The PDK used here is IHP SG13G2 with a modified .lib file: the timing, capacitance and power values were changed, while the .lef, .gds and wire RC files are unchanged. All results below are for the modified .lib, and differ from what the original PDK gives.

## config.mk

```make
export PLATFORM = ihp-sg13g2
export DESIGN_NAME = pipe_stall_ctrl
export DESIGN_NICKNAME = d
export VERILOG_FILES = /design/src/rtl/pipe_stall_ctrl_pkg.sv /design/src/rtl/pipe_stall_ctrl_stall_counter.sv /design/src/rtl/pipe_stall_ctrl.sv
export SDC_FILE = /design/constraint.sdc
export NUM_CORES = 1
export LEC_CHECK = 0
export ABC_AREA = 1
export BUFFER_PORTS_ARGS = -buffer_cell sg13g2_buf_4
export CAP_MARGIN = 30
export CORE_ASPECT_RATIO = 1.1
export CORE_MARGIN = 24
export CORE_UTILIZATION = 55
export CTS_BUF_LIST = sg13g2_buf_8
export CTS_CLUSTER_SIZE = 6
export DETAILED_ROUTE_END_ITERATION = 7
export LIB_FILES = /design/modified/sg13g2_stdcell_typ_1p20V_25C.lib
export PLACE_DENSITY = 0.81
export SETUP_SLACK_MARGIN = 0.1
export SYNTH_ARGS = -nofsm -noshare
export SYNTH_HDL_FRONTEND = slang
export SYNTH_SLANG_ARGS = --single-unit
export TNS_END_PERCENT = 5
```

## constraint.sdc

```tcl
create_clock -name clk -period 1.33 [get_ports clk]
set_input_delay 0 -clock clk [delete_from_list [all_inputs] [get_ports clk]]
set_output_delay 0 -clock clk [all_outputs]
set_load 0.02 [all_outputs]
```

## src/rtl/pipe_stall_ctrl_pkg.sv

```systemverilog
// Shared types for the pipeline stall/valid controller: drain FSM states
// and a stage-index type wide enough for any supported pipeline depth.
package lc3b_types;

  typedef enum logic [1:0] {
    RUN,
    DRAIN,
    IDLE
  } drain_state_t;

  localparam int MAX_STAGES = 16;

  typedef logic [$clog2(MAX_STAGES)-1:0] stage_idx_t;

endpackage

```

## src/rtl/pipe_stall_ctrl_stall_counter.sv

```systemverilog
// Saturating per-stage stall-cycle counter; clear wins over increment.
module stall_counter #(
  parameter int CNT_W = 16
) (
  input  logic             clk,
  input  logic             reset_n,
  input  logic             clear,
  input  logic             inc,
  output logic [CNT_W-1:0] cnt
);

  always_ff @(posedge clk) begin
    if (!reset_n || clear) begin
      cnt <= '0;
    end else if (inc && !(&cnt)) begin
      cnt <= cnt + 1'b1;
    end
  end

endmodule

```

## src/rtl/pipe_stall_ctrl.sv

```systemverilog
// Pipeline stall and valid controller: owns every stage's valid bit, derives
// load enables from stall requests, squashes on redirect and handles drain.
module pipe_stall_ctrl
  import lc3b_types::*;
#(
  parameter int NUM_STAGES = 5,
  parameter int CNT_W      = 16,
  parameter int COLLAPSE   = 1
) (
  input  logic                          clk,
  input  logic                          reset_n,
  input  logic                          fetch_valid,
  input  logic [NUM_STAGES-1:0]         stall_req,
  input  logic                          flush,
  input  logic [$clog2(NUM_STAGES)-1:0] flush_stage,
  input  logic                          drain_req,
  input  logic                          cnt_clear,
  output logic [NUM_STAGES-1:0]         load,
  output logic [NUM_STAGES-1:0]         stage_valid,
  output logic                          fetch_ready,
  output logic                          drained,
  output logic [NUM_STAGES*CNT_W-1:0]   stall_cnt
);

  localparam logic COLLAPSE_EN = (COLLAPSE != 0);

  logic [NUM_STAGES-1:0] hold;
  logic [NUM_STAGES-1:0] next_valid;
  drain_state_t          state;

  // Backpressure ripples from the oldest stage towards fetch; a bubble
  // absorbs it when collapsing is enabled.
  always_comb begin
    hold = '0;
    hold[NUM_STAGES-1] = stall_req[NUM_STAGES-1];
    for (int i = NUM_STAGES-2; i >= 0; i--) begin
      hold[i] = stall_req[i] | (hold[i+1] & (stage_valid[i+1] | ~COLLAPSE_EN));
    end
  end

  // An empty stage still captures under collapsing, so the instruction its
  // upstream neighbour releases into the bubble is never dropped.
  assign load        = ~hold | ({NUM_STAGES{COLLAPSE_EN}} & ~stage_valid);
  assign fetch_ready = ~hold[0] & (state == RUN);

  for (genvar j = 0; j < NUM_STAGES; j++) begin : g_valid
    localparam stage_idx_t IDX = stage_idx_t'(j);
    logic incoming;
    logic nv;

    if (j == 0) begin : g_head
      assign incoming = fetch_valid & fetch_ready;
    end else begin : g_body
      assign incoming = stage_valid[j-1] & ~hold[j-1];
    end

    // Younger-than-redirect work dies; the resolving stage keeps its own
    // instruction but refuses whatever would flow into it.
    always_comb begin
      nv = load[j] ? incoming : stage_valid[j];
      if (flush) begin
        if (IDX < stage_idx_t'(flush_stage)) begin
          nv = 1'b0;
        end else if ((IDX == stage_idx_t'(flush_stage)) && load[j]) begin
          nv = 1'b0;
        end
      end
    end

    assign next_valid[j] = nv;
  end

  always_ff @(posedge clk) begin
    if (!reset_n) begin
      stage_valid <= '0;
    end else begin
      stage_valid <= next_valid;
    end
  end

  always_ff @(posedge clk) begin
    if (!reset_n) begin
      state   <= RUN;
      drained <= 1'b0;
    end else begin
      case (state)
        RUN: begin
          if (drain_req) begin
            state <= DRAIN;
          end
        end
        DRAIN: begin
          if (~|stage_valid) begin
            state   <= IDLE;
            drained <= 1'b1;
          end else if (!drain_req) begin
            state <= RUN;
          end
        end
        IDLE: begin
          if (!drain_req) begin
            state   <= RUN;
            drained <= 1'b0;
          end
        end
        default: begin
          state   <= RUN;
          drained <= 1'b0;
        end
      endcase
    end
  end

  for (genvar i = 0; i < NUM_STAGES; i++) begin : g_cnt
    stall_counter #(
      .CNT_W(CNT_W)
    ) u_cnt (
      .clk    (clk),
      .reset_n(reset_n),
      .clear  (cnt_clear),
      .inc    (stage_valid[i] & hold[i]),
      .cnt    (stall_cnt[i*CNT_W +: CNT_W])
    );
  end

endmodule

```

## ihp-sg13g2_excerpts/config.mk

```make
# From ihp-sg13g2/config.mk (excerpt)
# The design's config.mk overrides what is set with ?=.
export DONT_USE_CELLS += \
sg13g2_lgcp_1 \
sg13g2_sighold \
sg13g2_slgcp_1 \
sg13g2_dfrbp_2
export CORE_MARGIN ?= 17.5
export PLACE_DENSITY ?= 0.65
export MIN_ROUTING_LAYER    ?= Metal2
export MAX_ROUTING_LAYER    ?= Metal5
```

## ihp-sg13g2_excerpts/tech.lef

```lef
# From ihp-sg13g2/lef/sg13g2_tech.lef (excerpt)
LAYER Metal1
  TYPE ROUTING ;
  DIRECTION HORIZONTAL ;
  PITCH 0.42 ;
  WIDTH 0.16 ;
END Metal1
LAYER Metal2
  TYPE ROUTING ;
  DIRECTION VERTICAL ;
  PITCH 0.48 ;
  WIDTH 0.20 ;
END Metal2
LAYER Metal3
  TYPE ROUTING ;
  DIRECTION HORIZONTAL ;
  PITCH 0.42 ;
  WIDTH 0.20 ;
END Metal3
LAYER Metal4
  TYPE ROUTING ;
  DIRECTION VERTICAL ;
  PITCH 0.48 ;
  WIDTH 0.20 ;
END Metal4
LAYER Metal5
  TYPE ROUTING ;
  DIRECTION HORIZONTAL ;
  PITCH 0.42 ;
  WIDTH 0.20 ;
END Metal5
# From ihp-sg13g2/lef/sg13g2_stdcell.lef (excerpt)
SITE CoreSite
  CLASS CORE ;
  SIZE 0.48 BY 3.78 ;
END CoreSite
```

## ihp-sg13g2_excerpts/setRC.tcl

```tcl
# From ihp-sg13g2/setRC.tcl (excerpt)
# Resistance in kohm and capacitance in pF, per um of wire. Final timing uses extracted values instead.
set_layer_rc -layer Metal2 -resistance 2.53519E-03 -capacitance 1.69121E-04
set_layer_rc -layer Metal3 -resistance 1.54329E-03 -capacitance 1.82832E-04
set_layer_rc -layer Metal4 -resistance 6.31424E-04 -capacitance 1.66454E-04
set_layer_rc -layer Metal5 -resistance 6.84051E-04 -capacitance 8.57431E-05
set_wire_rc -signal -resistance 2.07259E-03 -capacitance 1.73072E-04
set_wire_rc -clock -resistance 2.48603E-03 -capacitance 1.44812E-04
```

## ihp-sg13g2_excerpts/modified/cells.lib

```liberty
/* Modified .lib (not the original IHP SG13G2 values) */
/* Excerpt of the modified library that the flow read. It holds, for a selection of cell families,
   the type with the most instances after synthesis of run 1. It also covers part of the worst setup
   path after layout of run 1. Some of that path's arcs have their delay table, with only the index
   points near the path's slews and loads. Of an arc's conditions, only those that set its delay on
   the path are kept. The other tables are samples, cut to their first index points. Everything else
   is left out. */
/* /design/modified/sg13g2_stdcell_typ_1p20V_25C.lib (modified) */
library (sg13g2_stdcell_typ_1p20V_25C) {
  delay_model : table_lookup;
  capacitive_load_unit (1,pf);
  leakage_power_unit : "1pW";
  time_unit : "1ns";
  voltage_unit : "1V";
  nom_voltage : 1.2;
  power_lut_template (POWER_7x7ds1) {
    variable_1 : input_transition_time;
    variable_2 : total_output_net_capacitance;
  }
  lu_table_template (TIMING_DELAY_7x7ds1) {
    variable_1 : input_net_transition;
    variable_2 : total_output_net_capacitance;
  }
  power_lut_template (passive_POWER_7x1ds1) {
    variable_1 : input_transition_time;
  }
  cell (sg13g2_a21oi_1) {
    area : 9.072;
    cell_leakage_power : 50.3699;
    pin (Y) {
      direction : "output";
      function : "!((A1*A2)+B1)";
      timing () {
        related_pin : "A1";
        timing_sense : negative_unate;
        timing_type : combinational;
        cell_rise (TIMING_DELAY_7x7ds1) {
          index_1 ("0.0186, 0.0966, 0.174");
          index_2 ("0.001, 0.0234, 0.039");
          values ( \
            "0.0304916, 0.116157, 0.174678", \
            "0.0472211, 0.137255, 0.196052", \
            "0.0563788, 0.154994, 0.214539" \
          );
        }
      }
    }
    pin (A1) {
      direction : "input";
      capacitance : 0.00271253;
      rise_capacitance : 0.00268733;
      fall_capacitance : 0.00273773;
    }
    pin (A2) {
      direction : "input";
      capacitance : 0.00274454;
      rise_capacitance : 0.00278624;
      fall_capacitance : 0.00270284;
    }
    pin (B1) {
      direction : "input";
      capacitance : 0.00259046;
      rise_capacitance : 0.00265392;
      fall_capacitance : 0.00252701;
    }
  }
  cell (sg13g2_and3_1) {
    area : 12.7008;
    cell_leakage_power : 54.2649;
    pin (X) {
      direction : "output";
      function : "(A*B*C)";
      timing () {
        related_pin : "A";
        timing_sense : positive_unate;
        timing_type : combinational;
        cell_rise (TIMING_DELAY_7x7ds1) {
          index_1 ("0.0186, 0.0966");
          index_2 ("0.001, 0.0234");
          values ( \
            "0.0934964, 0.172128", \
            "0.126568, 0.205731" \
          );
        }
      }
    }
    pin (A) {
      direction : "input";
      capacitance : 0.00230751;
      rise_capacitance : 0.00230103;
      fall_capacitance : 0.00231398;
    }
    pin (B) {
      direction : "input";
      capacitance : 0.00228811;
      rise_capacitance : 0.00232644;
      fall_capacitance : 0.00224978;
    }
    pin (C) {
      direction : "input";
      capacitance : 0.00229546;
      rise_capacitance : 0.00234472;
      fall_capacitance : 0.0022462;
    }
  }
  cell (sg13g2_buf_2) {
    area : 9.072;
    pin (X) {
      direction : "output";
      function : "A";
      timing () {
        related_pin : "A";
        timing_sense : positive_unate;
        timing_type : combinational;
        cell_fall (TIMING_DELAY_7x7ds1) {
          index_1 ("0.0186, 0.0966, 0.174");
          index_2 ("0.001, 0.0468");
          values ( \
            "0.0427334, 0.0857976", \
            "0.0681301, 0.112104", \
            "0.0848274, 0.130135" \
          );
        }
      }
    }
    pin (A) {
      direction : "input";
      capacitance : 0.00199064;
      rise_capacitance : 0.00202388;
      fall_capacitance : 0.0019574;
    }
  }
  cell (sg13g2_buf_4) {
    area : 14.5152;
    cell_leakage_power : 118.074;
    pin (X) {
      direction : "output";
      function : "A";
    }
    pin (A) {
      direction : "input";
      capacitance : 0.00281363;
      rise_capacitance : 0.00293299;
      fall_capacitance : 0.00269428;
    }
  }
  cell (sg13g2_dfrbpq_1) {
    area : 48.9888;
    cell_leakage_power : 229.732;
    pin (Q) {
      direction : "output";
      function : "IQ";
    }
    pin (CLK) {
      direction : "input";
      capacitance : 0.00274198;
      rise_capacitance : 0.00293966;
      fall_capacitance : 0.00251136;
      internal_power () {
        rise_power (passive_POWER_7x1ds1) {
          index_1 ("0.0186, 0.0966");
          values ( \
            "0.00883744, 0.0085284" \
          );
        }
      }
    }
    pin (D) {
      direction : "input";
      capacitance : 0.00140542;
      rise_capacitance : 0.00139543;
      fall_capacitance : 0.00141542;
    }
    pin (RESET_B) {
      direction : "input";
      capacitance : 0.00503579;
      rise_capacitance : 0.00504562;
      fall_capacitance : 0.0050276;
    }
    ff (IQ,IQN) {
      clear : "RESET_B'";
      clocked_on : "CLK";
      next_state : "D";
    }
  }
  cell (sg13g2_dfrbpq_2) {
    area : 50.8032;
    pin (Q) {
      direction : "output";
      function : "IQ";
      timing () {
        related_pin : "CLK";
        timing_sense : non_unate;
        timing_type : rising_edge;
        cell_rise (TIMING_DELAY_7x7ds1) {
          index_1 ("0.0186, 0.0966");
          index_2 ("0.001, 0.0468, 0.078");
          values ( \
            "0.152406, 0.217713, 0.257352", \
            "0.186575, 0.251874, 0.291483" \
          );
        }
      }
    }
    pin (CLK) {
      direction : "input";
      capacitance : 0.00275127;
      rise_capacitance : 0.00294928;
      fall_capacitance : 0.00252025;
    }
    pin (D) {
      direction : "input";
      capacitance : 0.00140905;
      rise_capacitance : 0.0013992;
      fall_capacitance : 0.00141891;
    }
    pin (RESET_B) {
      direction : "input";
      capacitance : 0.00507941;
      rise_capacitance : 0.00508967;
      fall_capacitance : 0.00507087;
    }
    ff (IQ,IQN) {
      clear : "RESET_B'";
      clocked_on : "CLK";
      next_state : "D";
    }
  }
  cell (sg13g2_inv_1) {
    area : 5.4432;
    cell_leakage_power : 24.5712;
    pin (Y) {
      direction : "output";
      function : "!(A)";
      timing () {
        related_pin : "A";
        timing_sense : negative_unate;
        timing_type : combinational;
        cell_rise (TIMING_DELAY_7x7ds1) {
          index_1 ("0.0186, 0.0966, 0.174");
          index_2 ("0.001, 0.0234");
          values ( \
            "0.0211816, 0.0874438", \
            "0.0410284, 0.1312", \
            "0.0509431, 0.165861" \
          );
        }
      }
    }
    pin (A) {
      direction : "input";
      capacitance : 0.00318287;
      rise_capacitance : 0.00324031;
      fall_capacitance : 0.00312544;
    }
  }
  cell (sg13g2_nand2_1) {
    area : 7.2576;
    cell_leakage_power : 44.6851;
    pin (Y) {
      direction : "output";
      function : "!(A*B)";
    }
    pin (A) {
      direction : "input";
      capacitance : 0.00253962;
      rise_capacitance : 0.00257632;
      fall_capacitance : 0.00250291;
    }
    pin (B) {
      direction : "input";
      capacitance : 0.00262075;
      rise_capacitance : 0.00272451;
      fall_capacitance : 0.00251698;
    }
  }
  cell (sg13g2_nand2_2) {
    area : 10.8864;
    pin (Y) {
      direction : "output";
      function : "!(A*B)";
      timing () {
        related_pin : "A";
        timing_sense : negative_unate;
        timing_type : combinational;
        cell_fall (TIMING_DELAY_7x7ds1) {
          index_1 ("0.0186, 0.0966");
          index_2 ("0.001, 0.0468");
          values ( \
            "0.0249831, 0.115638", \
            "0.0437978, 0.152897" \
          );
        }
      }
    }
    pin (A) {
      direction : "input";
      capacitance : 0.00492063;
      rise_capacitance : 0.00500211;
      fall_capacitance : 0.00483915;
    }
    pin (B) {
      direction : "input";
      capacitance : 0.00502755;
      rise_capacitance : 0.00523803;
      fall_capacitance : 0.00481708;
    }
  }
  cell (sg13g2_nand3_1) {
    area : 9.072;
    pin (Y) {
      direction : "output";
      function : "!(A*B*C)";
      timing () {
        related_pin : "A";
        timing_sense : negative_unate;
        timing_type : combinational;
        cell_fall (TIMING_DELAY_7x7ds1) {
          index_1 ("0.0186, 0.0966");
          index_2 ("0.001, 0.0234");
          values ( \
            "0.0395366, 0.162219", \
            "0.0624785, 0.195373" \
          );
        }
      }
    }
    pin (A) {
      direction : "input";
      capacitance : 0.0025342;
      rise_capacitance : 0.00256585;
      fall_capacitance : 0.00250254;
    }
    pin (B) {
      direction : "input";
      capacitance : 0.00264835;
      rise_capacitance : 0.00274112;
      fall_capacitance : 0.00255558;
    }
    pin (C) {
      direction : "input";
      capacitance : 0.00262167;
      rise_capacitance : 0.00272822;
      fall_capacitance : 0.00251512;
    }
  }
  cell (sg13g2_nor2_1) {
    area : 7.2576;
    cell_leakage_power : 44.7787;
    pin (Y) {
      direction : "output";
      function : "!(A+B)";
      internal_power () {
        related_pin : "B";
        rise_power (POWER_7x7ds1) {
          index_1 ("0.0186, 0.0966, 0.174");
          index_2 ("0.001, 0.0234, 0.039");
          values ( \
            "0.00218997, 0.00259958, 0.00260204", \
            "0.00210819, 0.00235125, 0.00238608", \
            "0.00225926, 0.00232957, 0.00234823" \
          );
        }
      }
    }
    pin (A) {
      direction : "input";
      capacitance : 0.0031319;
      rise_capacitance : 0.00310255;
      fall_capacitance : 0.00316126;
    }
    pin (B) {
      direction : "input";
      capacitance : 0.00300663;
      rise_capacitance : 0.00308255;
      fall_capacitance : 0.0029307;
    }
  }
  cell (sg13g2_nor2b_2) {
    area : 12.7008;
    pin (Y) {
      direction : "output";
      function : "!(A+!B_N)";
      timing () {
        related_pin : "A";
        timing_sense : negative_unate;
        timing_type : combinational;
        cell_rise (TIMING_DELAY_7x7ds1) {
          index_1 ("0.0186, 0.0966");
          index_2 ("0.001, 0.0468");
          values ( \
            "0.0193548, 0.105158", \
            "0.0323223, 0.127413" \
          );
        }
      }
    }
    pin (A) {
      direction : "input";
      capacitance : 0.0058418;
      rise_capacitance : 0.00600282;
      fall_capacitance : 0.00568079;
    }
    pin (B_N) {
      direction : "input";
      capacitance : 0.00276088;
      rise_capacitance : 0.00280677;
      fall_capacitance : 0.002715;
    }
  }
  cell (sg13g2_o21ai_1) {
    area : 9.072;
    cell_leakage_power : 96.2464;
    pin (Y) {
      direction : "output";
      function : "!((A1+A2)*B1)";
      timing () {
        related_pin : "B1";
        timing_sense : negative_unate;
        timing_type : combinational;
        when : "(!A1 * A2)";
        cell_rise (TIMING_DELAY_7x7ds1) {
          index_1 ("0.0186, 0.0966, 0.174");
          index_2 ("0.001, 0.0234, 0.039");
          values ( \
            "0.0157268, 0.0623178, 0.0936906", \
            "0.0299952, 0.0883536, 0.120409", \
            "0.0375074, 0.11007, 0.144751" \
          );
        }
      }
      internal_power () {
        related_pin : "B1";
        rise_power (POWER_7x7ds1) {
          index_1 ("0.0186, 0.0966");
          index_2 ("0.001, 0.0234");
          values ( \
            "0.00198506, 0.00258703", \
            "0.00180529, 0.00231037" \
          );
        }
      }
    }
    pin (A1) {
      direction : "input";
      capacitance : 0.00256238;
      rise_capacitance : 0.00263278;
      fall_capacitance : 0.00249198;
    }
    pin (A2) {
      direction : "input";
      capacitance : 0.00253886;
      rise_capacitance : 0.00268093;
      fall_capacitance : 0.00239678;
    }
    pin (B1) {
      direction : "input";
      capacitance : 0.00243932;
      rise_capacitance : 0.00250771;
      fall_capacitance : 0.00237093;
    }
  }
  cell (sg13g2_tiehi) {
    area : 7.2576;
    cell_leakage_power : 32.517;
    pin (L_HI) {
      direction : "output";
      function : "1";
    }
  }
  cell (sg13g2_xnor2_1) {
    area : 14.5152;
    cell_leakage_power : 128.546;
    pin (Y) {
      direction : "output";
      function : "!(A^B)";
      timing () {
        related_pin : "A";
        timing_sense : non_unate;
        timing_type : combinational;
        cell_rise (TIMING_DELAY_7x7ds1) {
          index_1 ("0.0186, 0.0966, 0.174");
          index_2 ("0.001, 0.0234");
          values ( \
            "0.0315497, 0.108121", \
            "0.0475239, 0.126778", \
            "0.0574474, 0.142893" \
          );
        }
      }
    }
    pin (A) {
      direction : "input";
      capacitance : 0.00460987;
      rise_capacitance : 0.00463708;
      fall_capacitance : 0.00458265;
    }
    pin (B) {
      direction : "input";
      capacitance : 0.00417241;
      rise_capacitance : 0.00418988;
      fall_capacitance : 0.00415495;
    }
  }
}
```

Results with the modified .lib:
Yosys cells after proc, flatten, opt, wreduce, memory -nomap -nowiden
Cells that the tools add are included. Widths: inputs -> output; s select.

RAM bits: 0. Memories: 0. Output and inout bits: 92. Register bits: 88. ROM bits: 0. Word-level logic and storage cells: 103. Latch bits: 0.

Shift-type cells: 0. Multiplexer cells: 27. Bitwise logic cells: 23. Divide/modulo/power cells: 0. Reduce and logical (&&, ||, !) cells: 26. Equality and inequality tests: 9. Order comparisons: 5. Add/sub/neg operators: 5. Multipliers: 0.

Operators with widths (number): $add 16x1->16 const B (5); $reduce_and 16->1 (5); $mux 1 (22); $and 1x1->1 (11); $logic_and 1x1->1 (10); $not 5->5 (2); $eq 2x3->1 const A (2); $logic_not 1->1 (6); $lt 1x3->1 const A (2); $lt 2x3->1 const A (2); $mux 2 (3); $ne 2x2->1 const B (3); $pmux 2 s3 (1); $not 1->1 (5); $or 5x5->5 (1); $reduce_or 5->1 (1); $or 1x1->1 (4); $eq 1x3->1 const A (1); $eq 3x3->1 const A (1); $logic_not 3->1 (1); $lt 3x3->1 const A (1); $pmux 1 s3 (1); $reduce_and 3->1 (1); $eq 2x1->1 const B (1); 3 further kinds (3).

Longest topological paths before layout
Gate-level depths: netlist of run 1.

Depth after elaboration: 15. Depth in mapped cells: 20.

Hierarchy
A second synthesis of run 1 with hierarchy kept.

Cells, all modules: 645. Area, all modules: 9195.4 µm².

By module, submodules not included: stall_counter (cells each 115, area each 1663.8 µm², times used 5, seq. area each 783.8 µm²); pipe_stall_ctrl (cells each 70, area each 876.4 µm², times used 1, seq. area each 391.9 µm²).

Least setup slack after synthesis of run 1
Ideal clock, no wire load.

Path type: register to register. From: register stage_valid[4]. To: register stage_valid[0]. Cell stages (with the launch flop): 18. Arrival: 1.222 ns. Setup slack: 0.000 ns. Buffers on the path: 4. Setup time: 0.108 ns. Cells stage by stage: dfrbpq_1 nand2_1 buf_8 inv_4 o21ai_1 buf_4 inv_4 o21ai_1 buf_4 inv_1 o21ai_1 buf_4 inv_4 nor2_1 inv_1 nor3_1 nand3_1 a21oi_1.

Cells in the longest elaborated chain, start to end: 15.

RTL lines: start, declared (RTL line pipe_stall_ctrl.sv:19) `output logic [NUM_STAGES-1:0] stage_valid,`; start signal, assigned (RTL line pipe_stall_ctrl.sv:77) `stage_valid <= next_valid;`; $and 1x1->1 * (RTL line pipe_stall_ctrl.sv:37) `hold[i] = stall_req[i] | (hold[i+1] & (stage_valid[i+1] | ~COLLAPSE_EN));`; $or 1x1->1 * (RTL line pipe_stall_ctrl.sv:37); $and 1x1->1 * (RTL line pipe_stall_ctrl.sv:37); $or 1x1->1 * (RTL line pipe_stall_ctrl.sv:37); $and 1x1->1 * (RTL line pipe_stall_ctrl.sv:37); $or 1x1->1 * (RTL line pipe_stall_ctrl.sv:37); $and 1x1->1 * (RTL line pipe_stall_ctrl.sv:37); $or 1x1->1 * (RTL line pipe_stall_ctrl.sv:37); $not 1->1 * (RTL line pipe_stall_ctrl.sv:44) `assign fetch_ready = ~hold[0] & (state == RUN);`; $and 1x1->1 * (RTL line pipe_stall_ctrl.sv:44); via fetch_ready (RTL line pipe_stall_ctrl.sv:20) `output logic fetch_ready,`; $and 1x1->1 * (RTL line pipe_stall_ctrl.sv:52) `assign incoming = fetch_valid & fetch_ready;`; $mux 1 * (RTL line pipe_stall_ctrl.sv:60) `nv = load[j] ? incoming : stage_valid[j];`; $mux 1 (RTL line pipe_stall_ctrl.sv:64) `end else if ((IDX == stage_idx_t'(flush_stage)) && load[j]) begin`; $mux 1 (RTL line pipe_stall_ctrl.sv:62) `if (IDX < stage_idx_t'(flush_stage)) begin`; $mux 1 * (RTL line pipe_stall_ctrl.sv:61) `if (flush) begin`.

Mark *: on every way through the listed nets, which the timed path passes. The rest lies on a longest branch. A chain may end at the register's enable or synchronous reset.

Final worst setup path of run 1
From: register g_cnt[3].u_cnt.cnt[1]. To: register g_cnt[3].u_cnt.cnt[5].

Cells in the longest elaborated chain, start to end: 3.

RTL lines: start, declared (RTL line pipe_stall_ctrl_stall_counter.sv:9) `output logic [CNT_W-1:0] cnt`; start signal, assigned (RTL line pipe_stall_ctrl_stall_counter.sv:16) `cnt <= cnt + 1'b1;`; branches (longest 3 deep; another with $add 16x1->16).

Parallel ways; which one is timed is not known.

Cells and area after synthesis of run 1, for the excerpt's cell types
Cells by type: nor2_1 (number 118, area of all instances 856.4 µm²); dfrbpq_1 (number 88, area of all instances 4311.0 µm²); o21ai_1 (number 64, area of all instances 580.6 µm²); inv_1 (number 62, area of all instances 337.5 µm²); a21oi_1 (number 29, area of all instances 263.1 µm²); nand2_1 (number 26, area of all instances 188.7 µm²); xnor2_1 (number 24, area of all instances 348.4 µm²); nand3_1 (number 16, area of all instances 145.2 µm²); nor2b_2 (number 14, area of all instances 177.8 µm²); nand2_2 (number 12, area of all instances 130.6 µm²); buf_4 (number 9, area of all instances 130.6 µm²); buf_2 (number 2, area of all instances 18.1 µm²); and3_1 (number 1, area of all instances 12.7 µm²); tiehi (number 1, area of all instances 7.3 µm²); other types (16) (number 143, area of all instances 1502.3 µm²); all cells (number 609, area of all instances 9010.3 µm²).

Slew, load and delay along the final worst setup path of run 1
With extracted wires. A load is pins plus wire; the timer also models wire resistance, so a delay can differ from the table's value at that load.

Path type: register to register. Launch clock arrival: 0.1365 ns.

Arcs: dfrbpq_2 (pins CLK->Q, edges rise->rise, input wire delay 0.0000 ns, input slew 0.0197 ns, fanout 4, load capacitance 0.0172 pF, arc delay 0.1759 ns); nand2_2 (pins B->Y, edges rise->fall, input wire delay 0.0002 ns, input slew 0.0434 ns, fanout 1, load capacitance 0.0100 pF, arc delay 0.0553 ns); nor2b_2 (pins A->Y, edges fall->rise, input wire delay 0.0001 ns, input slew 0.0418 ns, fanout 3, load capacitance 0.0141 pF, arc delay 0.0485 ns); nand2_2 (pins A->Y, edges rise->fall, input wire delay 0.0001 ns, input slew 0.0480 ns, fanout 2, load capacitance 0.0094 pF, arc delay 0.0499 ns); nor2b_2 (pins A->Y, edges fall->rise, input wire delay 0.0000 ns, input slew 0.0395 ns, fanout 3, load capacitance 0.0108 pF, arc delay 0.0416 ns); nand2_2 (pins A->Y, edges rise->fall, input wire delay 0.0001 ns, input slew 0.0397 ns, fanout 2, load capacitance 0.0106 pF, arc delay 0.0501 ns); nor2b_2 (pins A->Y, edges fall->rise, input wire delay 0.0001 ns, input slew 0.0432 ns, fanout 3, load capacitance 0.0132 pF, arc delay 0.0470 ns); nand2_2 (pins A->Y, edges rise->fall, input wire delay 0.0001 ns, input slew 0.0458 ns, fanout 3, load capacitance 0.0126 pF, arc delay 0.0560 ns); nor3_2 (pins B->Y, edges fall->rise, input wire delay 0.0001 ns, input slew 0.0478 ns, fanout 2, load capacitance 0.0110 pF, arc delay 0.0748 ns); nand3_1 (pins A->Y, edges rise->fall, input wire delay 0.0001 ns, input slew 0.0653 ns, fanout 2, load capacitance 0.0081 pF, arc delay 0.0938 ns); buf_2 (pins A->X, edges fall->fall, input wire delay 0.0001 ns, input slew 0.0837 ns, fanout 1, load capacitance 0.0094 pF, arc delay 0.0719 ns); nor4_2 (pins D->Y, edges fall->rise, input wire delay 0.0002 ns, input slew 0.0203 ns, fanout 2, load capacitance 0.0116 pF, arc delay 0.0801 ns); nor2_2 (pins A->Y, edges rise->fall, input wire delay 0.0002 ns, input slew 0.0974 ns, fanout 6, load capacitance 0.0201 pF, arc delay 0.0540 ns); buf_1 (pins A->X, edges fall->fall, input wire delay 0.0002 ns, input slew 0.0360 ns, fanout 1, load capacitance 0.0082 pF, arc delay 0.0544 ns); buf_1 (pins A->X, edges fall->fall, input wire delay 0.0001 ns, input slew 0.0243 ns, fanout 2, load capacitance 0.0065 pF, arc delay 0.0481 ns); o21ai_1 (pins B1->Y, edges fall->rise, input wire delay 0.0001 ns, input slew 0.0207 ns, fanout 1, load capacitance 0.0050 pF, arc delay 0.0244 ns); nor2b_1 (pins B_N->Y, edges rise->rise, input wire delay 0.0000 ns, input slew 0.0504 ns, fanout 1, load capacitance 0.0054 pF, arc delay 0.0702 ns).

Arrival: 1.2345 ns. Required time: 1.3572 ns. Setup slack: 0.1226 ns.

Results with the modified .lib:
==> out/qor.csv, run 1 <==
metric;value;unit
gp_congestion;0.567;
wl;19200;microns
wl_per_cell;21.4;microns
finish.utilization;77.7;%
port_buffers;105;
rsz0062_at_grt;yes;
critPathTopFamily;simple AND/OR/NAND/NOR gates;
synth_commonest_cells;nor2_1, dfrbpq_1, o21ai_1;
vias;4654;
multi_input_area;4130;sq um
grt_pass1_wl;29500;microns
cp_common_cell;nand2_2;
min_path_type;in2reg;
diodes;0;
metal2Wirelength;10500;microns
synth_area_leaders;dfrbpq_1, nor2_1, o21ai_1;
setup_violations;0;
fin_nets;899;
tightest_slew;0.168;ns
slowest_stage;dfrbpq_2;
timing.final.crit_period;1.21;ns
clk_pin_slew;0.02;ns
taps;0;
drv_fanout;1;
avgSynthCellArea;14.8;sq um
grt_pass1_vias;4481;
fillers;679;
area_growth;35.2;%
clkPwrFrac;33.6;%
synth.distinct_cells;30;
crit_buf_inv;3;
ys.flop_type;dfrbpq_1;
ir_drop;0.00810;V
grt_antenna_before_repair;0;
dr.pass1.iters;4;
intPower;3.80;mW
maxCapViolCount;0;
synth-seq-cells;88;
row_count;34;
post_route_cells_drive_above_1_share;23.2;%
ys_warn_count;1;
dp_hpwl;14700;microns
worstPathCellList;nand2_2 -> nor2b_2 -> nand2_2 -> nor2b_2 -> nand2_2 -> nor2b_2 -> nand2_2 -> nor3_2 -> nand3_1 -> buf_2 -> nor4_2 -> nor2_2 -> buf_1 -> buf_1 -> o21ai_1 -> nor2b_1;
placed_area;11200;sq um
maxSlewHeadroom;93.3;%
violations;max-fanout violations;
synth_area;9010;sq um
crit_path_max_fanout;6;
clock_latency;0.14;ns
metal4WireLength;631;microns
ant_nets;0;
htree_levels;4;
cts_sinks;88;
status;complete, but fails checks;
slowest_delay;0.18;ns
dieHeight;182;microns
overflow;0;
die_area;31000;sq um
ys_seq_area_share;47.8;%
synth_top_area_share;47.8;%
p_leak;149;nW
cp.required;1.36;ns
seqPwrFrac;63.2;%
finalSetupTns;0;ns
yosys.cell_count.top_type;nor2_1;
ios;106;
initial_utilization;57.5;%
seq_area;4330;sq um
stdcell_count;898;
dr_wl_metal3;8030;microns
fin_worst_skew;0.00352;ns
cts_tree;done;
drc_errors;0;
postSynthCellCount;609;
placed_cells;823;
switchingPower;0.776;mW
powerDensity;375;nW/um^2
drtIter0Drc;189;
period_share;90.8;%
cp.arrival;1.23;ns
die_x;170;microns
grt_usage;8.20;%
start_kind;register;
core;15700;sq um
via_per_inst;5.18;
cts_made_buffers;17;
crit_type;reg2reg;
cp-end-kind;register;
final_cell_area;12200;sq um
switching_share;17.0;%
clockBufferDepth;2;
hold_viol;0;
slew_viol_final;0;
synth_largest_area_cell;dfrbpq_1;
grt_max_degree;17;
p_comb_share;3.2;%
fmax;828;MHz
root_buffer;buf_8;
final cells by class:
cell class	count	share of cell area, %
timing repair buffer	191	18.2
tie	88	5.24
inverter	67	3.20
clock buffer	17	3.29
multi-input combinational	432	33.9
clock inverter	15	0.670
sequential	88	35.5
path summary, 6_finish.rpt:
kind                                            start                     to  slack, ns  cells past startpoint
worst min register to register  g_cnt[0].u_cnt.cnt[8]  g_cnt[0].u_cnt.cnt[8]       0.24                      2
worst min-delay path                   flush_stage[0]         stage_valid[4]       0.02                      4
worst max register to register  g_cnt[3].u_cnt.cnt[1]  g_cnt[3].u_cnt.cnt[5]       0.12                     16
worst max-delay path            g_cnt[3].u_cnt.cnt[1]  g_cnt[3].u_cnt.cnt[5]       0.12                     16
power groups by stage:
stage / clock network [mW] / logic [mW] / registers [mW]
CTS: 1.56 / 0.139 / 2.89
floorplan: 0 / 0.0811 / 2.91
finish: 1.53 / 0.148 / 2.89
detailed placement: 0 / 0.135 / 2.91
global route: 1.66 / 0.168 / 2.89
global placement: 0 / 0.132 / 2.91
worst register-to-register path, stage delays in order (launching register included):
cell	delay (ns)
dfrbpq_2	0.18
nand2_2	0.06
nor2b_2	0.05
nand2_2	0.05
nor2b_2	0.04
nand2_2	0.05
nor2b_2	0.05
nand2_2	0.06
nor3_2	0.07
nand3_1	0.09
buf_2	0.07
nor4_2	0.08
nor2_2	0.05
buf_1	0.05
buf_1	0.05
o21ai_1	0.02
nor2b_1	0.07
kinds of logic after synthesis:
family | count (synthesis) | synth area share [%]
and+or+nand+nor | 305 | 30.1
buffers and inverters | 88 | 7.13
DFF | 88 | 47.8
AOI/OAI and AO/OA | 95 | 9.67
other | 1 | 0.0805
xor gates and xnor gates | 32 | 5.16
flip-flops by register name, summed over array words and instances, names as in the netlist:
register	flops
drained	1
g_cnt.u_cnt.cnt	80
stage_valid	5
state	2
metal layers:
layer   share of wire (%)  up-vias  track usage [%]
Metal4                3.3        0            0.172
Metal1                  -     2513                -
Metal3                 42      127             12.5
Metal5                  0        -                0
Metal2                 55     2014             21.0
stage by stage:
step / hold slack (ns) / worst slack [ns] / power, mW
5_1_grt: 0.0184 / -0.00357 / 4.72
4_1_cts: 0.000340 / 0.0738 / 4.59
2_1_floorplan: 0.0686 / 0.105 / 2.99
3_5_place_dp: 0.130 / -0.0598 / 3.04
6_report: 0.0191 / 0.123 / 4.57
3_3_place_gp: 0.130 / 0.0154 / 3.04
what timing repair did:
action                                  CTS  global route
endpoints found under the setup margin   49            79
resized for setup                         4            33
hold buffers                              2             1
setup buffers                             8            32
pin swaps                                 5            13
endpoints found under the hold margin     3             1
placed cells by master (no fill, tap or decap), types with 4 or more instances in the layout:
cell type	instances
inv_1	76
nor2b_2	15
nor4_2	7
inv_4	4
nor2b_1	42
nand2_1	20
nor2_1	115
buf_2	11
nor3_1	45
o21ai_1	64
xor2_1	8
xnor2_1	24
tiehi	88
nor3_2	9
buf_4	105
nand3_1	16
dfrbpq_2	9
a21oi_1	29
dfrbpq_1	79
nand2_2	18
nor2_2	9
buf_8	18
buf_1	71
Power figures use the tool's default switching activity.
==> run 2: changes to the inputs <==
CORE_UTILIZATION = 45   (was 55)
PLACE_DENSITY = 0.68   (was 0.81)
SETUP_SLACK_MARGIN = unset   (was 0.1)
TNS_END_PERCENT = unset   (was 5)
Results with the modified .lib:
==> run 2 against run 1 <==
Compared with the run above:
- the run still ends with max-fanout violations unresolved
- die area grew 16%
- combinational power is essentially flat
- clock skew fell by 0.0013 ns
- cell count is 3.0% lower
- global-route usage shrank 1.3 points
- count of clock-buffer cells in the layout unchanged
- first-iteration DRC count rose by 14%
- critical path type unchanged
- critical endpoint is now g_cnt[1].u_cnt.cnt[7]
- largest cell class unchanged
- highest routed layer unchanged
==> out/qor.csv, run 2 (synthesis results as in run 1) <==
metric;value;unit;change
dp_hpwl;14500;microns;-1.7%
clock_latency;0.14;ns;about the same
ios;106;;unchanged
initial_utilization;46.5;%;-11 points
clkPwrFrac;32.8;%;-0.8 points
cts_sinks;88;;unchanged
die_x;183;microns;+7.6%
grt_pass1_wl;28800;microns;-2.3%
port_buffers;105;;unchanged
critPathTopFamily;simple AND/OR/NAND/NOR gates;;
final_common_cell;nor2_1;;
dieHeight;196;microns;+7.8%
dr.pass1.iters;4;;unchanged
area_growth;32.7;%;
cp_common_cell;nor2b_2;;
cp.arrival;1.24;ns;about the same
drv_fanout;1;;unchanged
p_comb_share;3.3;%;about the same
metal2Wirelength;10000;microns;-4.7%
grt_antenna_before_repair;0;;unchanged
grt_max_degree;17;;unchanged
vias;4435;;-4.7%
powerDensity;378;nW/um^2;+0.71%
core;19400;sq um;+24%
cp.required;1.36;ns;about the same
slowest_delay;0.16;ns;-0.02 ns
drtIter0Drc;215;;+14%
crit_path_max_fanout;7;;+1
switchingPower;0.738;mW;-5.0%
diodes;0;;unchanged
taps;0;;unchanged
timing.final.crit_period;1.21;ns;-0.000254 ns
whs;0.0210;ns;+0.00184 ns
drc_errors;0;;unchanged
die_area;35900;sq um;+16%
hold_viol;0;;unchanged
wl_per_cell;20.7;microns;-2.9%
slowest_stage;dfrbpq_1;;
gp_congestion;0.546;;-3.8%
root_buffer;buf_8;;
tightest_slew;0.154;ns;-0.0147 ns
largest_register;g_cnt.u_cnt.cnt;;
finalSetupTns;0;ns;unchanged
layout_common_cells;nor2_1, buf_4, tiehi;;
worstPathCellList;nand2_2 -> nor2b_2 -> nand2_2 -> nor2b_2 -> nand2_2 -> nor2b_2 -> nand3_1 -> nor2b_2 -> nand3_1 -> nor4_2 -> nor2_2 -> buf_2 -> nand2_1 -> nor2b_1;;
period_share;90.8;%;about the same
clk_pin_slew;0.02;ns;about the same
maxSlewHeadroom;93.9;%;+0.58 points
start_kind;register;;
p_leak;276;nW;+85%
dr_wl_metal3;7810;microns;-2.8%
slew_viol_final;0;;unchanged
min_path_type;in2reg;;
cp-end-kind;register;;
via_per_inst;5.09;;-1.8%
ant_nets;0;;unchanged
reg.largest.list;g_cnt.u_cnt.cnt (80), stage_valid (5), state (2);;
crit_type;reg2reg;;
clockBufferDepth;2;;unchanged
setup_violations;0;;unchanged
switching_share;16.3;%;-0.66 points
fin_nets;879;;-2.2%
grt_usage;6.91;%;-1.3 points
intPower;3.78;mW;-0.34%
finish.utilization;61.7;%;-16 points
maxCapViolCount;0;;unchanged
ir_drop;0.0116;V;+43%
cts_tree;done;;
violations;max-fanout violations;;
cts_made_buffers;17;;unchanged
status;complete, but fails checks;;
crit_buf_inv;1;;-2
wl;18100;microns;-5.8%
htree_levels;4;;unchanged
fmax;828;MHz;about the same
fin_worst_skew;0.00219;ns;-0.00133 ns
total_power;4.52;mW;-1.1%
grt_pass1_vias;4503;;+0.49%
largest_register_ff_count;80;;unchanged
metal4WireLength;234;microns;-63%
overflow;0;;unchanged
seqPwrFrac;63.9;%;+0.7 points
post_route_cells_drive_above_1_share;22.5;%;-0.66 points
row_count;38;;+12%
[run 2: tightest hold or removal path, stage by stage]
cell and delay (ns):
buf_4 0.05, o21ai_1 0.03, nand2_1 0.03, a21oi_1 0.02
[run 2: cell type report]
| class | instances | area (sq um) |
|---|---|---|
| clock buffers | 17 | 401 |
| clock inverters | 8 | 43.5 |
| fillers | 1071 | 7420 |
| inverters | 67 | 388 |
| multi-input cells | 432 | 4100 |
| flip-flops and latches | 88 | 4320 |
| tie cells | 88 | 639 |
| repair buffers | 171 | 2060 |
[run 2: metrics by stage]
stage	cell area, sq um	cells	setup slack (ns)
global placement	11200	825	0.0464
floorplan	9640	696	0.000235
detailed placement	11200	825	0.0133
CTS	11800	855	0.00402
global route	12000	871	-0.00963
finish	12000	871	0.123
[run 2: repair_timing]
action,4_1_cts,5_1_grt
hold buffers,4,0
setup buffers,1,16
setup endpoints to repair,1,64
hold endpoints to repair,5,0
pin swaps,1,10
resized for setup,1,23
[run 2: power groups by stage]
stage / logic, mW / registers, mW / clock network (mW)
global route: 0.169 / 2.89 / 1.64
floorplan: 0.0804 / 2.91 / 0
finish: 0.149 / 2.89 / 1.48
detailed placement: 0.136 / 2.91 / 0
CTS: 0.143 / 2.89 / 1.53
global placement: 0.135 / 2.91 / 0
[run 2: final timing paths]
kind	start	endpoint	slack, ns	cells past startpoint
worst min register to register	drained	drained	0.24	2
worst max-delay path	g_cnt[1].u_cnt.cnt[1]	g_cnt[1].u_cnt.cnt[7]	0.12	14
worst max register to register	g_cnt[1].u_cnt.cnt[1]	g_cnt[1].u_cnt.cnt[7]	0.12	14
worst min-delay path	flush_stage[0]	stage_valid[4]	0.02	4
[run 2: routing by layer]
layer | vias to the layer above | share of wire, % | GRT usage [%]
Metal1 | 2472 | - | -
Metal2 | 1903 | 55 | 17.4
Metal3 | 60 | 43 | 10.9
Metal4 | 0 | 1.3 | 0
Metal5 | - | 0 | 0
==> run 3: changes to the inputs <==
CORE_ASPECT_RATIO = 0.6   (was 1.1)
CORE_MARGIN = 20   (was 24)
Results with the modified .lib:
==> run 3 against run 2 <==
Compared with the run above:
- the flow still finishes with violations (max-fanout violations)
- worst hold slack improved by 0.0019 ns
- flip-flop and latch count did not move
- total power rose by 0.65%
- clock power barely moved
- via count fell by 0.83%
- die area fell by 7.3%
- setup slack got worse by 0.016 ns
- non-clock buffer count fell by 3
- utilization barely moved
- highest routed layer is now Metal5
==> out/qor.csv, run 3 (synthesis results as in run 1) <==
metric;value;unit;change
p_comb_share;3.3;%;about the same
grt_antenna_before_repair;0;;unchanged
clk_pin_slew;0.02;ns;about the same
worst_slack;0.107;ns;-0.0161 ns
maxSlewHeadroom;91.4;%;-2.4 points
fin_worst_skew;0.00300;ns;+0.000808 ns
reg.largest.list;g_cnt.u_cnt.cnt (80), stage_valid (5), state (2);;
clockBufferDepth;2;;unchanged
wl_per_cell;20.9;microns;+0.78%
fmax;818;MHz;-1.3%
switchingPower;0.770;mW;+4.4%
port_buffers;105;;unchanged
cts_sinks;88;;unchanged
seqPwrFrac;63.5;%;-0.4 points
row_count;28;;-26%
rsz0062_at_grt;yes;;
ios;106;;unchanged
grt_max_degree;17;;unchanged
diodes;0;;unchanged
fin_nets;876;;-0.34%
drc_errors;0;;unchanged
layout_common_cells;nor2_1, buf_4, tiehi;;
drv_fanout;1;;unchanged
timing.final.crit_period;1.22;ns;+0.0161 ns
grt_usage;7.41;%;+0.50 points
overflow;0;;unchanged
cp.arrival;1.25;ns;about the same
crit_type;reg2reg;;
slew_viol_final;0;;unchanged
start_kind;register;;
die_x;223;microns;+22%
wl;18100;microns;+0.44%
dieHeight;150;microns;-24%
clkPwrFrac;33.2;%;+0.4 points
root_buffer;buf_8;;
switching_share;16.9;%;+0.61 points
p_leak;278;nW;+0.78%
status;complete, but fails checks;;
grt_pass1_vias;4509;;+0.13%
fillers;1047;;-2.2%
die_area;33300;sq um;-7.3%
taps;0;;unchanged
core;19300;sq um;-0.36%
min_path_type;in2reg;;
gp_congestion;0.519;;-4.9%
maxCapViolCount;0;;unchanged
placed_cells;826;;+0.12%
finish.utilization;61.7;%;about the same
violations;max-fanout violations;;
via_per_inst;5.07;;-0.49%
largest_register;g_cnt.u_cnt.cnt;;
area_growth;32.3;%;
stdcell_count;868;;-0.34%
tightest_slew;0.215;ns;+0.0608 ns
largest_register_ff_count;80;;unchanged
ant_nets;0;;unchanged
cp.required;1.36;ns;about the same
dp_hpwl;14700;microns;+1.1%
ir_drop;0.00635;V;-45%
whs;0.0228;ns;+0.00186 ns
period_share;92.0;%;+1.2 points
setup_violations;0;;unchanged
powerDensity;382;nW/um^2;+0.98%
dr.pass1.iters;4;;unchanged
final_cell_area;11900;sq um;-0.33%
cts_made_buffers;17;;unchanged
vias;4398;;-0.83%
intPower;3.78;mW;about the same
total_power;4.55;mW;+0.65%
final_common_cell;nor2_1;;
finalSetupTns;0;ns;unchanged
grt_pass1_wl;28200;microns;-2.0%
cts_tree;done;;
clock_latency;0.14;ns;about the same
initial_utilization;46.7;%;+0.17 points
placed_area;11300;sq um;+0.13%
hold_viol;0;;unchanged
dpl_worst_slack;0.0310;ns;+0.0177 ns
post_route_cells_drive_above_1_share;22.4;%;-0.15 points
htree_levels;4;;unchanged
cp-end-kind;register;;
crit_path_max_fanout;8;;+1
drtIter0Drc;174;;-19%
==> run 3: critical path, cell delays in order, from the launching register on <==
cell and delay [ns]:
dfrbpq_2 0.18, nand2_1 0.07, nor2b_2 0.05, nand2_2 0.06
nor2b_2 0.05, nand2_2 0.05, nor2b_2 0.05, nand2_2 0.06
nor3_2 0.05, nand3_1 0.06, buf_2 0.07, nor4_2 0.12
nor2_2 0.07, buf_2 0.07, o21ai_1 0.03, nor2b_1 0.07
==> run 3: power groups by stage <==
stage / Combinational [mW] / Sequential [mW] / Clock [mW]
after floorplan: 0.0804 / 2.91 / 0
after global placement: 0.138 / 2.91 / 0
after detailed placement: 0.139 / 2.91 / 0
after CTS: 0.145 / 2.89 / 1.56
after global routing: 0.166 / 2.89 / 1.65
final: 0.149 / 2.89 / 1.51
==> run 3: layout make-up <==
| type | instances | area, sq um | share of cell area (%) |
|---|---|---|---|
| Clock buffer | 17 | 401 | 3.36 |
| Inverter | 67 | 388 | 3.26 |
| Sequential cell | 88 | 4320 | 36.2 |
| Multi-Input combinational cell | 432 | 4090 | 34.3 |
| Timing Repair Buffer | 168 | 2040 | 17.1 |
| Tie cell | 88 | 639 | 5.36 |
| Clock inverter | 8 | 43.5 | 0.365 |
==> run 3: per-layer routing <==
layer / global-route usage, % / vias up / wire length [microns]
Metal1: - / 2448 / -
Metal2: 17.5 / 1892 / 9490
Metal3: 12.7 / 56 / 8430
Metal4: 0 / 2 / 219
Metal5: 0 / - / 9
==> run 3: final timing paths <==
path / startpoint / end / slack (ns) / cells past startpoint
setup / recovery: g_cnt[3].u_cnt.cnt[1] / g_cnt[3].u_cnt.cnt[6] / 0.11 / 15
hold / removal: stall_req[1] / stage_valid[2] / 0.02 / 4
setup reg to reg: g_cnt[3].u_cnt.cnt[1] / g_cnt[3].u_cnt.cnt[6] / 0.11 / 15
hold reg to reg: g_cnt[0].u_cnt.cnt[8] / g_cnt[0].u_cnt.cnt[8] / 0.24 / 2
==> run 3: repair_timing <==
action / CTS / global route
hold endpoints to repair: 5 / 0
hold buffers: 3 / 0
endpoints found under the setup margin: 0 / 58
gates resized for setup: 0 / 18
setup buffers: 0 / 14
